### config.mk
export PLATFORM = ihp-sg13g2
export DESIGN_NAME = pulse_stretcher
export DESIGN_NICKNAME = d
export VERILOG_FILES = /design/src/rtl/pulse_pkg.sv /design/src/rtl/pulse_stretcher_sat_counter.sv /design/src/rtl/pulse_stretcher.sv
export SDC_FILE = /design/constraint.sdc
export NUM_CORES = 1
export LEC_CHECK = 0
export BUFFER_PORTS_ARGS = -buffer_cell sg13g2_buf_2
export CAP_MARGIN = 10
export CELL_PAD_IN_SITES_DETAIL_PLACEMENT = 0
export CELL_PAD_IN_SITES_GLOBAL_PLACEMENT = 1
export CORE_MARGIN = 18
export CORE_UTILIZATION = 40
export CTS_BUF_LIST = sg13g2_buf_4 sg13g2_buf_8
export CTS_CLUSTER_DIAMETER = 200
export DETAILED_ROUTE_END_ITERATION = 16
export PLACE_DENSITY = 0.86
export SYNTH_ARGS = -nofsm -noshare
export SYNTH_HDL_FRONTEND = slang
export SYNTH_SLANG_ARGS = --single-unit
export TNS_END_PERCENT = 50
### constraint.sdc
create_clock -name clk -period 1.2 [get_ports clk]
set_clock_uncertainty 0.1 [all_clocks]
set_input_delay 0.06 -clock clk [delete_from_list [all_inputs] [get_ports clk]]
set_output_delay 0.06 -clock clk [all_outputs]
set_load 0.05 [all_outputs]
### src/rtl/pulse_pkg.sv
// Shared tick/level constants: FSM state codes used by the pulse stretcher
// and any future tick/level utilities.
package pulse_pkg;

  typedef logic [1:0] state_t;

  localparam state_t ST_IDLE = 2'd0;
  localparam state_t ST_HIGH = 2'd1;
  localparam state_t ST_HOLD = 2'd2;

endpackage

### src/rtl/pulse_stretcher_sat_counter.sv
// Saturating up-counter with synchronous clear (clear beats increment).
// Ports: clk, reset (async, active-high), inc, clr, cnt[CW-1:0].
module sat_counter #(
  parameter int CW = 8
) (
  input  logic          clk,
  input  logic          reset,
  input  logic          inc,
  input  logic          clr,
  output logic [CW-1:0] cnt
);

  localparam logic [CW-1:0] MAX = '1;

  logic [CW-1:0] r_cnt;

  always_ff @(posedge clk or posedge reset) begin
    if (reset) begin
      r_cnt <= '0;
    end else if (clr) begin
      r_cnt <= '0;
    end else if (inc && (r_cnt != MAX)) begin
      r_cnt <= r_cnt + 1'b1;
    end
  end

  assign cnt = r_cnt;

endmodule

### src/rtl/pulse_stretcher.sv
// Stretches one-cycle ticks into a registered level pulse of len cycles,
// followed by a forced low gap of GAP cycles; counts discarded ticks.
// Ports: clk, reset (async, active-high), tick, len[W-1:0], drop_clr,
//        level, busy, drop, drop_cnt[CW-1:0].
module pulse_stretcher
  import pulse_pkg::*;
#(
  parameter int W      = 8,
  parameter int GAP    = 2,
  parameter int RETRIG = 0,
  parameter int CW     = 8
) (
  input  logic          clk,
  input  logic          reset,
  input  logic          tick,
  input  logic [W-1:0]  len,
  input  logic          drop_clr,
  output logic          level,
  output logic          busy,
  output logic          drop,
  output logic [CW-1:0] drop_cnt
);

  localparam bit RT = (RETRIG != 0);
  localparam logic [W-1:0] GAP_M1 =
    (GAP > 0) ? W'(GAP - 1) : '0;

  state_t       r_state;
  state_t       w_state_nxt;
  logic [W-1:0] r_cnt;
  logic [W-1:0] w_cnt_nxt;
  logic [W-1:0] w_eff_m1;
  logic         r_level;
  logic         r_drop;
  logic         w_drop;

  // len==0 behaves as len==1
  assign w_eff_m1 = (len == '0) ? '0 : len - 1'b1;

  always_comb begin
    w_state_nxt = r_state;
    w_cnt_nxt   = r_cnt;
    w_drop      = 1'b0;
    case (r_state)
      ST_IDLE: begin
        if (tick) begin
          w_state_nxt = ST_HIGH;
          w_cnt_nxt   = w_eff_m1;
        end
      end
      ST_HIGH: begin
        if (tick && RT) begin
          // restart wins even on the last high cycle
          w_cnt_nxt = w_eff_m1;
        end else begin
          w_drop = tick;
          if (r_cnt == '0) begin
            if (GAP > 0) begin
              w_state_nxt = ST_HOLD;
              w_cnt_nxt   = GAP_M1;
            end else begin
              w_state_nxt = ST_IDLE;
              w_cnt_nxt   = '0;
            end
          end else begin
            w_cnt_nxt = r_cnt - 1'b1;
          end
        end
      end
      ST_HOLD: begin
        w_drop = tick;
        if (r_cnt == '0) begin
          w_state_nxt = ST_IDLE;
        end else begin
          w_cnt_nxt = r_cnt - 1'b1;
        end
      end
      default: begin
        w_state_nxt = ST_IDLE;
        w_cnt_nxt   = '0;
      end
    endcase
  end

  always_ff @(posedge clk or posedge reset) begin
    if (reset) begin
      r_state <= ST_IDLE;
      r_cnt   <= '0;
      r_level <= 1'b0;
      r_drop  <= 1'b0;
    end else begin
      r_state <= w_state_nxt;
      r_cnt   <= w_cnt_nxt;
      r_level <= (w_state_nxt == ST_HIGH);
      r_drop  <= w_drop;
    end
  end

  sat_counter #(
    .CW (CW)
  ) u_drop_cnt (
    .clk   (clk),
    .reset (reset),
    .inc   (w_drop),
    .clr   (drop_clr),
    .cnt   (drop_cnt)
  );

  assign level = r_level;
  assign drop  = r_drop;
  assign busy  = (r_state != ST_IDLE);

endmodule

# Word level (Yosys, flattened, before mapping)

Cells that the tools add are included.

Word-level logic and storage cells: 34
Output and inout port bits: 11
Latch bits: 0
Input port bits: 12
Memory bits (writable): 0
Register bits: 20
ROM bits: 0
Memories kept: 0

Divide/modulo/power cells: 0
Multiplexer cells: 12
Reduce and logical (&&, ||, !) cells: 8
Equality and inequality tests: 6
Shifts and indexed selects: 0
Add/subtract/negate cells: 3
Multiply operators: 0
Magnitude comparators: 0
Bitwise logic cells: 0

Operators with widths:

| kind                                              | count |
|---|---|
| 2-to-1 mux 8 bit                                  | 6 |
| case mux 8 bit (3 select lines)                   | 1 |
| logical NOT 8 bit                                 | 2 |
| subtractor 8 x 1 -> 8 bit (second input constant) | 2 |
| adder 8 x 1 -> 8 bit (second input constant)      | 1 |
| != test 8 bit (second input constant)             | 1 |
| 2-to-1 mux 2 bit                                  | 3 |
| case mux 2 bit (3 select lines)                   | 1 |
| == test 2 x 1 -> 1 bit (second input constant)    | 2 |
| != test 2 bit (second input constant)             | 2 |
| nonzero test 2 bit                                | 2 |
| == test 2 bit (second input constant)             | 1 |
| logical NOT 2 bit                                 | 1 |
| AND reduction 2 bit                               | 1 |
| OR reduction 2 bit                                | 1 |
| logical AND 1 bit                                 | 1 |
| 2-to-1 mux 1 bit                                  | 1 |

# Depth between registers and ports, before layout

Gate-level depths: netlist of the first run.

Word-level depth: 6
Mapped depth: 7
Gate-level depth less buffers: 6

# Hierarchy

From an unflattened synthesis of the first run, not the netlist that was laid out.

Cells, all modules: 142
Area total of the unflattened synthesis: 2115.4 um^2

Modules (own cells, without submodules):

| module          | area an instance (um^2) | instances | cells an instance | seq. area each (um^2) |
|---|---|---|---|---|
| pulse_stretcher | 1393.2                  | 1         | 99                | 538.9 |
| sat_counter     | 722.1                   | 1         | 43                | 391.9 |

# Least setup slack after synthesis of the first run

Ideal clock, no wire load.

Path kind: flip-flop to flip-flop
From: register level (netlist name)
To: register r_cnt[0]
Path slack: -0.153 ns
Library setup time: 0.119 ns
Period minus slack after synthesis: 1.353 ns
Path buffers: 1
Required time: 0.981 ns
Data arrival time: 1.134 ns
Cell stages (with the launch flop): 8
Cell sequence: dfrbpq_1 -> buf_4 -> nor2_1 -> inv_1 -> a21oi_1 -> nand2b_1 -> o21ai_1 -> mux2_1

RTL lines:

| item                 | RTL line              | RTL |
|---|---|---|
| to (signal assigned) | pulse_stretcher.sv:93 | `r_cnt <= w_cnt_nxt;` |
| to (decl)            | pulse_stretcher.sv:30 | `logic [W-1:0] r_cnt;` |

# Final worst setup path of the first run

From: register r_cnt[0]
To: register r_cnt[5]

Longest elaborated chain between the ends: 3
Elaborated cells on any way between the ends: 7
Those cells by class: add/sub (1); eq/ne (1); mux (3); reduce/logical (2)

RTL lines:

| item                                                                   | RTL line              | RTL |
|---|---|---|
| subtractor 8 x 1 -> 8 bit or logical NOT 8 bit (tied branches)         | -                     |  |
| 2-to-1 mux 8 bit, or another cell as far along                         | pulse_stretcher.sv:72 | `if (r_cnt == '0) begin` |
| case mux 8 bit (3 select lines) or AND reduction 2 bit (tied branches) | -                     |  |

Several ways; a longest one is shown, not always the timed one. The select of a mux whose other input is x is not followed.
A chain may end at the register's enable or synchronous reset.

==> key figures, run 1 <==
Run status
  – Outcome: completed

Cells and area
  – Leading cell types in the layout, fill and taps excluded: 26 x sg13g2_buf_2, 25 x sg13g2_o21ai_1, 20 x sg13g2_nor2_1, 14 x sg13g2_dfrbpq_1
  – Layout overhead on the synthesized area: 17.0%
  – Layout cell share with drive strength beyond 1: 22.4%
  – Most common cell after layout, fill and taps aside: sg13g2_buf_2
  – Number of nets at the end of the flow: 203
  – Count of inserted antenna diode cells: 0

Detailed routing
  – Aggregate routed wire length: 4110 um
  – DRC errors left: 0
  – WL per Instance: 21.4 um
  – Via total after detailed routing: 1170
  – Count of routing violations after the opening detailed-route iteration: 79
  – Vias per Instance: 6.09
  – Number of search-and-repair iterations in the first detailed-routing pass: 4
  – Final antenna-violating net count: 0

GRT
  – Vias in the first global route: 1124
  – Number of antenna violations at the first check in global routing: 0
  – Pin count of the biggest net entering global routing: 9
  – Gr usage total: 4.81%
  – Global-route wire length before repair: 6530 um
  – Global route total overflow: 0

Die
  – Die Y-Extent: 111 um
  – Overall die width: 111 um
  – Core ar.: 0.00531 sq mm
  – Number of ports placed on the die boundary: 23
  – Placement Rows: 19
  – Die Footprint: 0.0122 sq mm
  – Initial core utilization: 41.9%
  – Number of tap instances: 0

Logic synthesis
  – Post-synthesis net count: 163
  – Number of synthesized register bits: 19
  – Netlist area before placement: 0.00223 sq mm
  – Warning count from the yosys run: 1
  – Sequential element share of the synthesized area: 41.8%
  – Instance count of the mapped netlist: 151
  – Unique cell type count in the Yosys netlist: 29
  – Top FF cell, synth: sg13g2_dfrbpq_1
  – Avg Synthesized Cell Area: 14.7 sq um

Pwr
  – Leak Pwr: 178 nW
  – Cell Pwr Density: 939 mW/mm^2
  – Maximum vdd drop: 4.77 mV

Timing
  – Slew headroom: 90.4%
  – Number of max-fanout violations in the final report: 0
  – Setup repair after global routing missed its margin: yes
  – Final period util: 96.8%
  – Final Critical Period: 1160 ps
  – Post-Route Setup TNS: 0 ps
  – Pins Over Slew Limit: 0
  – Actual slew at the worst max-slew pin: 240 ps
  – Number of hold-slack violations in the final timing report: 0
  – Highest Clock Rate: 861 MHz
  – Number of endpoints failing setup at the final stage: 0
  – Post-Route Hold Slack: 6.43 ps

Placement
  – Final RePlAce weighted congestion: 0.506
  – Post-DP HPWL: 3180 um
  – # port buffers: 22

Clock tree
  – CTS buffer count: 5
  – Clock H-tree levels: 2
  – TritonCTS clock tree: built
  – Maximum number of buffers from clock root to sink: 2
  – Root buffer selected by CTS: sg13g2_buf_4
  – Clock-pin transition on the worst setup and hold timing paths: 40 ps
  – CTS Sinks: 19
  – Clock latency on the worst-skew pair: 190 ps

Flow run
  – Number of max-capacitance violations reported: 0

Critical path
  – CP arrival: 1130 ps
  – CP required: 1170 ps
  – Reg-to-reg slack, setup: 40 ps
  – Setup Crit Path Kind: flop to flop
  – Endpoint type of the worst setup path: flop
  – Launching element type of the critical path: flop
  – Biggest fanout along the worst timing path: 6

Worst hold path
  – Hold/Removal Path Class: primary input to flop
-- state kept, by name (all words and copies together) (netlist names) --
signal	flops
r_state	1
drop	1
u_drop_cnt.cnt	8
level	1
r_cnt	8
-- Yosys cell counts, types with 2 or more instances --
| master | count | share of area (%) |
|---|---|---|
| sg13g2_dfrbpq_1 | 19 | 42 |
| sg13g2_a21oi_1 | 6 | 2.4 |
| sg13g2_buf_4 | 2 | 1.3 |
| sg13g2_mux2_1 | 2 | 1.6 |
| sg13g2_and3_1 | 2 | 1.1 |
| sg13g2_and4_1 | 2 | 1.3 |
| sg13g2_nand2b_1 | 6 | 2.4 |
| sg13g2_nor2b_1 | 2 | 0.82 |
| sg13g2_nor2_1 | 21 | 6.8 |
| sg13g2_and2_1 | 5 | 2.0 |
| sg13g2_o21ai_1 | 25 | 10 |
| sg13g2_buf_1 | 2 | 0.65 |
| sg13g2_nor3_1 | 12 | 4.9 |
| sg13g2_nor4_1 | 5 | 2.4 |
| sg13g2_nand2_1 | 5 | 1.6 |
| sg13g2_a22oi_1 | 5 | 2.4 |
| sg13g2_nor4_2 | 2 | 2.0 |
| sg13g2_xnor2_1 | 7 | 4.6 |
| sg13g2_inv_1 | 9 | 2.2 |
| sg13g2_or4_1 | 3 | 2.0 |
-- timing repair --
item	in CTS	in global routing
endpoints found under the hold margin	8	0
setup endpoints to repair	0	7
setup buffers	0	5
gates resized for setup	0	8
hold buffers	1	0
-- power by group --
group          switching [mW]  total (mW)  internal [mW]
Sequential              0.131        1.26           1.13
Clock                   0.150       0.310          0.161
Combinational           0.512       0.876          0.363
Total                   0.792        2.45           1.65
-- worst max-delay path, stage by stage (launching register included) --
cell and delay, ps:
sg13g2_dfrbpq_2 200, sg13g2_nor4_2 220, sg13g2_nand2_2 100, sg13g2_o21ai_1 120, sg13g2_buf_2 140, sg13g2_buf_1 100
sg13g2_o21ai_1 70
-- stage by stage --
stage	util (%)	setup slack (ps)	total power, mW	instances	cell area, sq um
final	49.0	38.7	2.45	192	2600
after global routing	49.0	-36.9	2.59	192	2600
after CTS	47.9	9.63	2.40	187	2540
after detailed placement	45.9	23.8	2.09	178	2440
after global placement	45.9	47.0	2.06	178	2440
after floorplan	-	-4.27	1.90	151	2240
-- logic make-up (layout without fill, tap and decap cells) --
group	count (synthesis)	after routing	synth area share (%)
AOI/OAI and AO/OA	38	38	16.3
muxes	2	2	1.63
and+or+nand+nor	69	69	29.4
xor gates and xnor gates	8	8	5.22
buffers and inverters	15	56	5.62
DFF	19	19	41.8
-- worst paths after layout --
check                      depth (start not counted)                       endpoint                          start
max reg2reg                                        6           r_cnt[5]$_DFFE_PP0P_           r_cnt[0]$_DFFE_PP0P_
max in group asynchronous                          3           r_cnt[3]$_DFFE_PP0P_                          reset
min                                                3                level$_DFF_PP0_                           tick
min reg2reg                                        2  u_drop_cnt.cnt[7]$_DFFE_PP0P_  u_drop_cnt.cnt[7]$_DFFE_PP0P_
min in group asynchronous                          2                level$_DFF_PP0_                          reset
max                                                6           r_cnt[5]$_DFFE_PP0P_           r_cnt[0]$_DFFE_PP0P_
-- metal layers --
layer   vias up  track usage (%)  wire (um)
Metal2      529             11.6       2190
Metal3       12             8.10       1870
Metal1      629                -          -
Metal5        -                0          0
Metal4        0                0         45
-- cell type report --
class / count / area (sq um)
multi-input combinational: 117 / 1180
clock inverter: 3 / 16.3
timing repair buffer: 39 / 339
inverter: 9 / 50.8
fill: 329 / 2710
clock buffer: 5 / 72.6
sequential: 19 / 940
No activity file was read; power rests on OpenSTA's default activity.
==> run 2: changes to the inputs <==
--- a/config.mk
+++ b/config.mk
@@ -5,16 +5,16 @@
 export SDC_FILE = /design/constraint.sdc
 export NUM_CORES = 1
 export LEC_CHECK = 0
-export BUFFER_PORTS_ARGS = -buffer_cell sg13g2_buf_2
 export CAP_MARGIN = 10
 export CELL_PAD_IN_SITES_DETAIL_PLACEMENT = 0
 export CELL_PAD_IN_SITES_GLOBAL_PLACEMENT = 1
 export CORE_MARGIN = 18
-export CORE_UTILIZATION = 40
+export CORE_UTILIZATION = 45
 export CTS_BUF_LIST = sg13g2_buf_4 sg13g2_buf_8
 export CTS_CLUSTER_DIAMETER = 200
 export DETAILED_ROUTE_END_ITERATION = 16
-export PLACE_DENSITY = 0.86
+export DONT_BUFFER_PORTS = 1
+export PLACE_DENSITY = 0.87
 export SYNTH_ARGS = -nofsm -noshare
 export SYNTH_HDL_FRONTEND = slang
 export SYNTH_SLANG_ARGS = --single-unit
==> run 2 against run 1 <==
Maximum frequency shrank 0.53%. Clock power fell by 1%. First-iteration DRC count is 49% lower. Die area is 7.6% lower. Count of clock-buffer cells in the layout did not move. Sequential cell count unchanged. Via count grew 1.3%. Highest routed layer unchanged. Critical endpoint unchanged.
==> key figures, run 2 (synthesis gave the netlist of run 1 again) <==
Timing
  – Number of endpoints failing setup at the final stage: 0 (unchanged)
  – Setup repair after global routing missed its margin: yes (unchanged)
  – Post-Route Hold Slack: 2.65 ps (was 6.43 ps)
  – Pins Over Slew Limit: 0 (unchanged)
  – Number of hold-slack violations in the final timing report: 0 (unchanged)
  – Actual slew at the worst max-slew pin: 280 ps (was 240 ps)
  – Post-Route Setup TNS: 0 ps (unchanged)
  – Slew headroom: 88.8% (was 90.4%)
  – Highest Clock Rate: 857 MHz (was 861 MHz)
  – Final period util: 97.3% (was 96.8%)
  – Number of max-fanout violations in the final report: 0 (unchanged)
  – Final Critical Period: 1170 ps (was 1160 ps)

Critical path
  – CP required: 1160 ps (was 1170 ps)
  – Launching element type of the critical path: flop (unchanged)
  – Delay of the slowest cell on the worst path: 210 ps (was 220 ps)
  – CP arrival: 1130 ps (about the same)
  – Setup Crit Path Kind: flop to flop (unchanged)
  – Critical-path cell with the highest stage delay: sg13g2_dfrbpq_1 (was sg13g2_nor4_2)
  – Biggest fanout along the worst timing path: 4 (was 6)
  – Endpoint type of the worst setup path: flop (unchanged)
  – Cell occurring most often along the worst timing path: sg13g2_o21ai_1 (unchanged)
  – CP cell instances: nor4_2 > buf_1 > and2_1 > o21ai_1 > a22oi_1 > o21ai_1 (was nor4_2 > nand2_2 > o21ai_1 > buf_2 > buf_1 > o21ai_1)
  – Critical path buffers and inverters: 1 (was 2)
  – Top delay family on crit path: compound AO/OA/AOI/OAI gates (was simple AND/OR/NAND/NOR gates)

Detailed routing
  – Aggregate routed wire length: 4440 um (was 4110 um)
  – Vias per Instance: 6.30 (was 6.09)
  – Via total after detailed routing: 1185 (was 1170)
  – WL per Instance: 23.6 um (was 21.4 um)
  – DRC errors left: 0 (unchanged)
  – Number of search-and-repair iterations in the first detailed-routing pass: 4 (unchanged)
  – Count of routing violations after the opening detailed-route iteration: 40 (was 79)
  – Final antenna-violating net count: 0 (unchanged)

Placement
  – Post-DP HPWL: 3280 um (was 3180 um)
  – Final RePlAce weighted congestion: 0.513 (was 0.506)
  – Number of cells after detailed placement: 168 (was 178)
  – # port buffers: 0 (was 22)

Clock tree
  – CTS Sinks: 19 (unchanged)
  – TritonCTS clock tree: built (unchanged)
  – Clock latency on the worst-skew pair: 190 ps (about the same)
  – Maximum number of buffers from clock root to sink: 2 (unchanged)
  – Clock H-tree levels: 2 (unchanged)
  – CTS buffer count: 5 (unchanged)
  – Clock-pin transition on the worst setup and hold timing paths: 40 ps (about the same)
  – Root buffer selected by CTS: sg13g2_buf_4 (unchanged)

Cells and area
  – Final instance count without filler cells: 188 (was 192)
  – Count of inserted antenna diode cells: 0 (unchanged)
  – Number of nets at the end of the flow: 200 (was 203)
  – Layout cell share with drive strength beyond 1: 11.2% (was 22.4%)
  – Leading cell types in the layout, fill and taps excluded: 25 x sg13g2_o21ai_1, 25 x sg13g2_buf_1, 20 x sg13g2_nor2_1, 14 x sg13g2_dfrbpq_1, 12 x sg13g2_nor3_1 (was 26 x sg13g2_buf_2, 25 x sg13g2_o21ai_1, 20 x sg13g2_nor2_1, 14 x sg13g2_dfrbpq_1)
  – Seq. cell area: 940 sq um (unchanged)
  – Number of inserted filler cells in the final layout: 277 (was 329)
  – Layout overhead on the synthesized area: 16.8% (was 17.0%)
  – Multi-input gate area in the final layout: 0.00119 sq mm (was 0.00118 sq mm)

Die
  – Core ar.: 0.00477 sq mm (was 0.00531 sq mm)
  – Number of tap instances: 0 (unchanged)
  – Overall die width: 106 um (was 111 um)
  – Initial core utilization: 46.7% (was 41.9%)
  – Die Footprint: 0.0113 sq mm (was 0.0122 sq mm)
  – Die Y-Extent: 106 um (was 111 um)
  – Number of ports placed on the die boundary: 23 (unchanged)
  – Placement Rows: 18 (was 19)

Flow run
  – Number of max-capacitance violations reported: 0 (unchanged)

Pwr
  – Leak Pwr: 146 nW (was 178 nW)
  – Maximum vdd drop: 6.07 mV (was 4.77 mV)
  – Cell Pwr Density: 941 mW/mm^2 (was 939 mW/mm^2)

GRT
  – Gr usage total: 5.98% (was 4.81%)
  – Global-route wire length before repair: 7430 um (was 6530 um)
  – Number of antenna violations at the first check in global routing: 0 (unchanged)
  – Vias in the first global route: 1201 (was 1124)
  – Global route total overflow: 0 (unchanged)
  – Pin count of the biggest net entering global routing: 9 (unchanged)

Run status
  – Outcome: completed (unchanged)

Worst hold path
  – Hold/Removal Path Class: primary input to flop (unchanged)
run 2: cell count changes in the layout (fill, tap and decap cells not counted), sizes merged:
cell and delta:
buf -10, dlygate4sd3 +7, inv -1
run 2: what timing repair did:
item                                    in CTS  in global routing
hold buffers                                 8                  0
hold endpoints to repair                    14                  0
setup buffers                                0                  5
resized for setup                            0                  7
endpoints found under the setup margin       0                 12
run 2: worst paths after layout:
check	from	endpoint	slack [ps]	cells after the start
setup / recovery	r_cnt[3]$_DFFE_PP0P_	r_cnt[5]$_DFFE_PP0P_	30	6
hold / removal	tick	r_cnt[7]$_DFFE_PP0P_	3	3
setup reg to reg	r_cnt[3]$_DFFE_PP0P_	r_cnt[5]$_DFFE_PP0P_	30	6
hold reg to reg	r_cnt[6]$_DFFE_PP0P_	r_cnt[6]$_DFFE_PP0P_	230	2
max in group asynchronous	reset	u_drop_cnt.cnt[6]$_DFFE_PP0P_	610	2
min in group asynchronous	reset	drop$_DFF_PP0_	80	1
run 2: area by class of cell:
class | count | area share (%)
multi-input combinational | 117 | 45.6
clock inverter | 2 | 0.419
clock buffer | 5 | 2.79
sequential | 19 | 36.1
inverter | 9 | 1.95
timing repair buffer | 36 | 13.0
run 2: stage by stage:
stage / worst slack (ps) / cell area, sq um / utilization, % / power [mW]
2_1_floorplan: -4.27 / 2240 / - / 1.90
3_3_place_gp: 60.5 / 2330 / 48.8 / 2.04
3_5_place_dp: 31.6 / 2330 / 48.8 / 2.07
4_1_cts: 11.7 / 2540 / 53.3 / 2.40
5_1_grt: -16.8 / 2600 / 54.5 / 2.61
6_report: 32.6 / 2600 / 54.5 / 2.45
run 2: where the power goes:
group          switching (mW)  internal (mW)
sequential              0.132           1.13
combinational           0.523          0.360
clock                   0.148          0.158
total                   0.803           1.64
run 2: layer usage:
layer | share of wire (%) | up-vias | track usage [%] | routed length, um
Metal1 | - | 620 | - | -
Metal2 | 56 | 544 | 16.0 | 2480
Metal3 | 43 | 21 | 8.84 | 1900
Metal4 | 1.3 | 0 | 0 | 59
Metal5 | 0 | - | 0 | 0
run 2: worst min-delay path: cells and delay by family:
family | cells | cell delay, ps
simple gates | 1 | 40
compound gates | 2 | 150
==> run 3: changes to the inputs <==
==> constraint.sdc (replaced) <==
create_clock -name clk -period 1.2 [get_ports clk]
set_clock_uncertainty 0.1 [all_clocks]
set_input_delay 0.24 -clock clk [delete_from_list [all_inputs] [get_ports clk]]
set_output_delay 0.24 -clock clk [all_outputs]
set_load 0.05 [all_outputs]
==> run 3 against run 2 <==
First-iteration DRC count increased by 43%. Combinational power increased by 1%. Routed wire length decreased by 4.2%. Global-route usage decreased by 0.34 points. Power increased by 0.83%. Cell count decreased by 0.53%. Non-clock buffer count decreased by 1. Setup slack improved by 14 ps. Final area decreased by 1.4%. Worst hold slack improved by 69 ps. Critical path depth unchanged. Sequential cell count unchanged. Critical endpoint unchanged.
==> key figures, run 3 (synthesis gave the netlist of run 1 again) <==
Detailed routing
  – Final antenna-violating net count: 0 (unchanged)
  – Number of search-and-repair iterations in the first detailed-routing pass: 4 (unchanged)
  – WL per Instance: 22.7 um (was 23.6 um)
  – Vias per Instance: 6.42 (was 6.30)
  – Count of routing violations after the opening detailed-route iteration: 57 (was 40)
  – Aggregate routed wire length: 4250 um (was 4440 um)
  – DRC errors left: 0 (unchanged)
  – Via total after detailed routing: 1201 (was 1185)

Die
  – Initial core utilization: 46.7% (unchanged)
  – Core ar.: 0.00477 sq mm (unchanged)
  – Number of ports placed on the die boundary: 23 (unchanged)
  – Number of tap instances: 0 (unchanged)
  – Overall die width: 106 um (unchanged)
  – Die Footprint: 0.0113 sq mm (unchanged)
  – Placement Rows: 18 (unchanged)
  – Die Y-Extent: 106 um (unchanged)

Clock tree
  – Clock H-tree levels: 2 (unchanged)
  – TritonCTS clock tree: built (unchanged)
  – Root buffer selected by CTS: sg13g2_buf_4 (unchanged)
  – CTS buffer count: 5 (unchanged)
  – Clock-pin transition on the worst setup and hold timing paths: 40 ps (about the same)
  – Maximum number of buffers from clock root to sink: 2 (unchanged)
  – Clock latency on the worst-skew pair: 190 ps (about the same)
  – CTS Sinks: 19 (unchanged)

Cells and area
  – Number of nets at the end of the flow: 199 (was 200)
  – Final design utilization: 53.8% (was 54.5%)
  – Layout overhead on the synthesized area: 15.2% (was 16.8%)
  – Leading cell types in the layout, fill and taps excluded: 27 x sg13g2_buf_1, 25 x sg13g2_o21ai_1, 20 x sg13g2_nor2_1, 11 x sg13g2_nor3_1, 11 x sg13g2_dfrbpq_1 (was 25 x sg13g2_o21ai_1, 25 x sg13g2_buf_1, 20 x sg13g2_nor2_1, 14 x sg13g2_dfrbpq_1, 12 x sg13g2_nor3_1)
  – Layout cell share with drive strength beyond 1: 14.4% (was 11.2%)
  – Count of inserted antenna diode cells: 0 (unchanged)
  – Post-route cell area: 0.00256 sq mm (was 0.00260 sq mm)
  – Most common cell after layout, fill and taps aside: sg13g2_buf_1

Timing
  – Number of max-fanout violations in the final report: 0 (unchanged)
  – Final period util: 96.1% (was 97.3%)
  – Number of hold-slack violations in the final timing report: 0 (unchanged)
  – Pins Over Slew Limit: 0 (unchanged)
  – Highest Clock Rate: 867 MHz (was 857 MHz)
  – Actual slew at the worst max-slew pin: 263 ps (was 280 ps)
  – Number of endpoints failing setup at the final stage: 0 (unchanged)
  – Post-Route Setup TNS: 0 ps (unchanged)
  – Setup repair after global routing missed its margin: yes (unchanged)
  – Final Critical Period: 1150 ps (was 1170 ps)
  – Slew headroom: 89.5% (was 88.8%)
  – Post-Route Hold Slack: 71.9 ps (was 2.65 ps)

GRT
  – Gr usage total: 5.64% (was 5.98%)
  – Number of antenna violations at the first check in global routing: 0 (unchanged)
  – Global-route wire length before repair: 6920 um (was 7430 um)
  – Global route total overflow: 0 (unchanged)
  – Vias in the first global route: 1119 (was 1201)
  – Pin count of the biggest net entering global routing: 9 (unchanged)

Run status
  – Outcome: completed (unchanged)

Critical path
  – Launching element type of the critical path: flop (unchanged)
  – CP arrival: 1120 ps (was 1130 ps)
  – Biggest fanout along the worst timing path: 3 (was 4)
  – CP required: 1170 ps (was 1160 ps)
  – Setup Crit Path Kind: flop to flop (unchanged)
  – Endpoint type of the worst setup path: flop (unchanged)

Placement
  – Post-DP HPWL: 3240 um (was 3280 um)
  – # port buffers: 0 (unchanged)
  – Placed standard-cell area: 0.00235 sq mm (was 0.00233 sq mm)
  – Final RePlAce weighted congestion: 0.510 (was 0.513)

Pwr
  – Leak Pwr: 148 nW (was 146 nW)
  – Maximum vdd drop: 5.60 mV (was 6.07 mV)
  – Cell Pwr Density: 963 mW/mm^2 (was 941 mW/mm^2)

Worst hold path
  – Hold/Removal Path Class: primary input to flop (unchanged)

Flow run
  – Number of max-capacitance violations reported: 0 (unchanged)
## run 3: final timing paths
path                                           start                    to  slack (ps)  cells past startpoint
worst min-delay path                            tick        drop$_DFF_PP0_          70                      2
worst min register to register  r_cnt[3]$_DFFE_PP0P_  r_cnt[3]$_DFFE_PP0P_         230                      2
min in group asynchronous                      reset        drop$_DFF_PP0_         220                      1
worst max-delay path            r_cnt[7]$_DFFE_PP0P_  r_cnt[5]$_DFFE_PP0P_          50                      6
worst max register to register  r_cnt[7]$_DFFE_PP0P_  r_cnt[5]$_DFFE_PP0P_          50                      6
max in group asynchronous                      reset  r_cnt[6]$_DFFE_PP0P_         520                      2
## run 3: layout make-up
type,instances,area (sq um)
Sequential cell,19,945
Clock buffer,5,72.6
Clock inverter,2,10.9
Multi-Input combinational cell,117,1190
Inverter,9,50.8
Timing Repair Buffer,35,290
Fill cell,280,2200
## run 3: layer usage
layer	routed length, um	global-route usage [%]
Metal4	214	0
Metal2	2240	15.9
Metal3	1800	7.72
Metal5	0	0
## run 3: critical path, stage by stage, from the launching register on
cell and delay [ps]:
sg13g2_dfrbpq_2 190, sg13g2_nor4_2 180, sg13g2_buf_2 130, sg13g2_and2_1 100, sg13g2_o21ai_1 130, sg13g2_a22oi_1 130, sg13g2_o21ai_1 80
## run 3: what timing repair did
action,in CTS,in global routing
hold buffers,2,1
gates resized for setup,0,11
setup endpoints to repair,0,10
setup buffers,0,6
endpoints found under the hold margin,3,4
## run 3: per-stage QoR
stage / cells / setup WS (ps) / power [mW]
2_1_floorplan: 151 / -4.27 / 1.90
6_report: 187 / 46.5 / 2.47
3_3_place_gp: 171 / 31.8 / 2.06
5_1_grt: 187 / -21.2 / 2.63
4_1_cts: 180 / 22.8 / 2.39
3_5_place_dp: 171 / 14.3 / 2.08
## run 3: report_power, final
part           switching [mW]  internal (mW)  total (mW)
Clock                   0.142          0.158       0.300
Combinational           0.527          0.367       0.894
Sequential              0.137           1.14        1.27
Total                   0.806           1.66        2.47
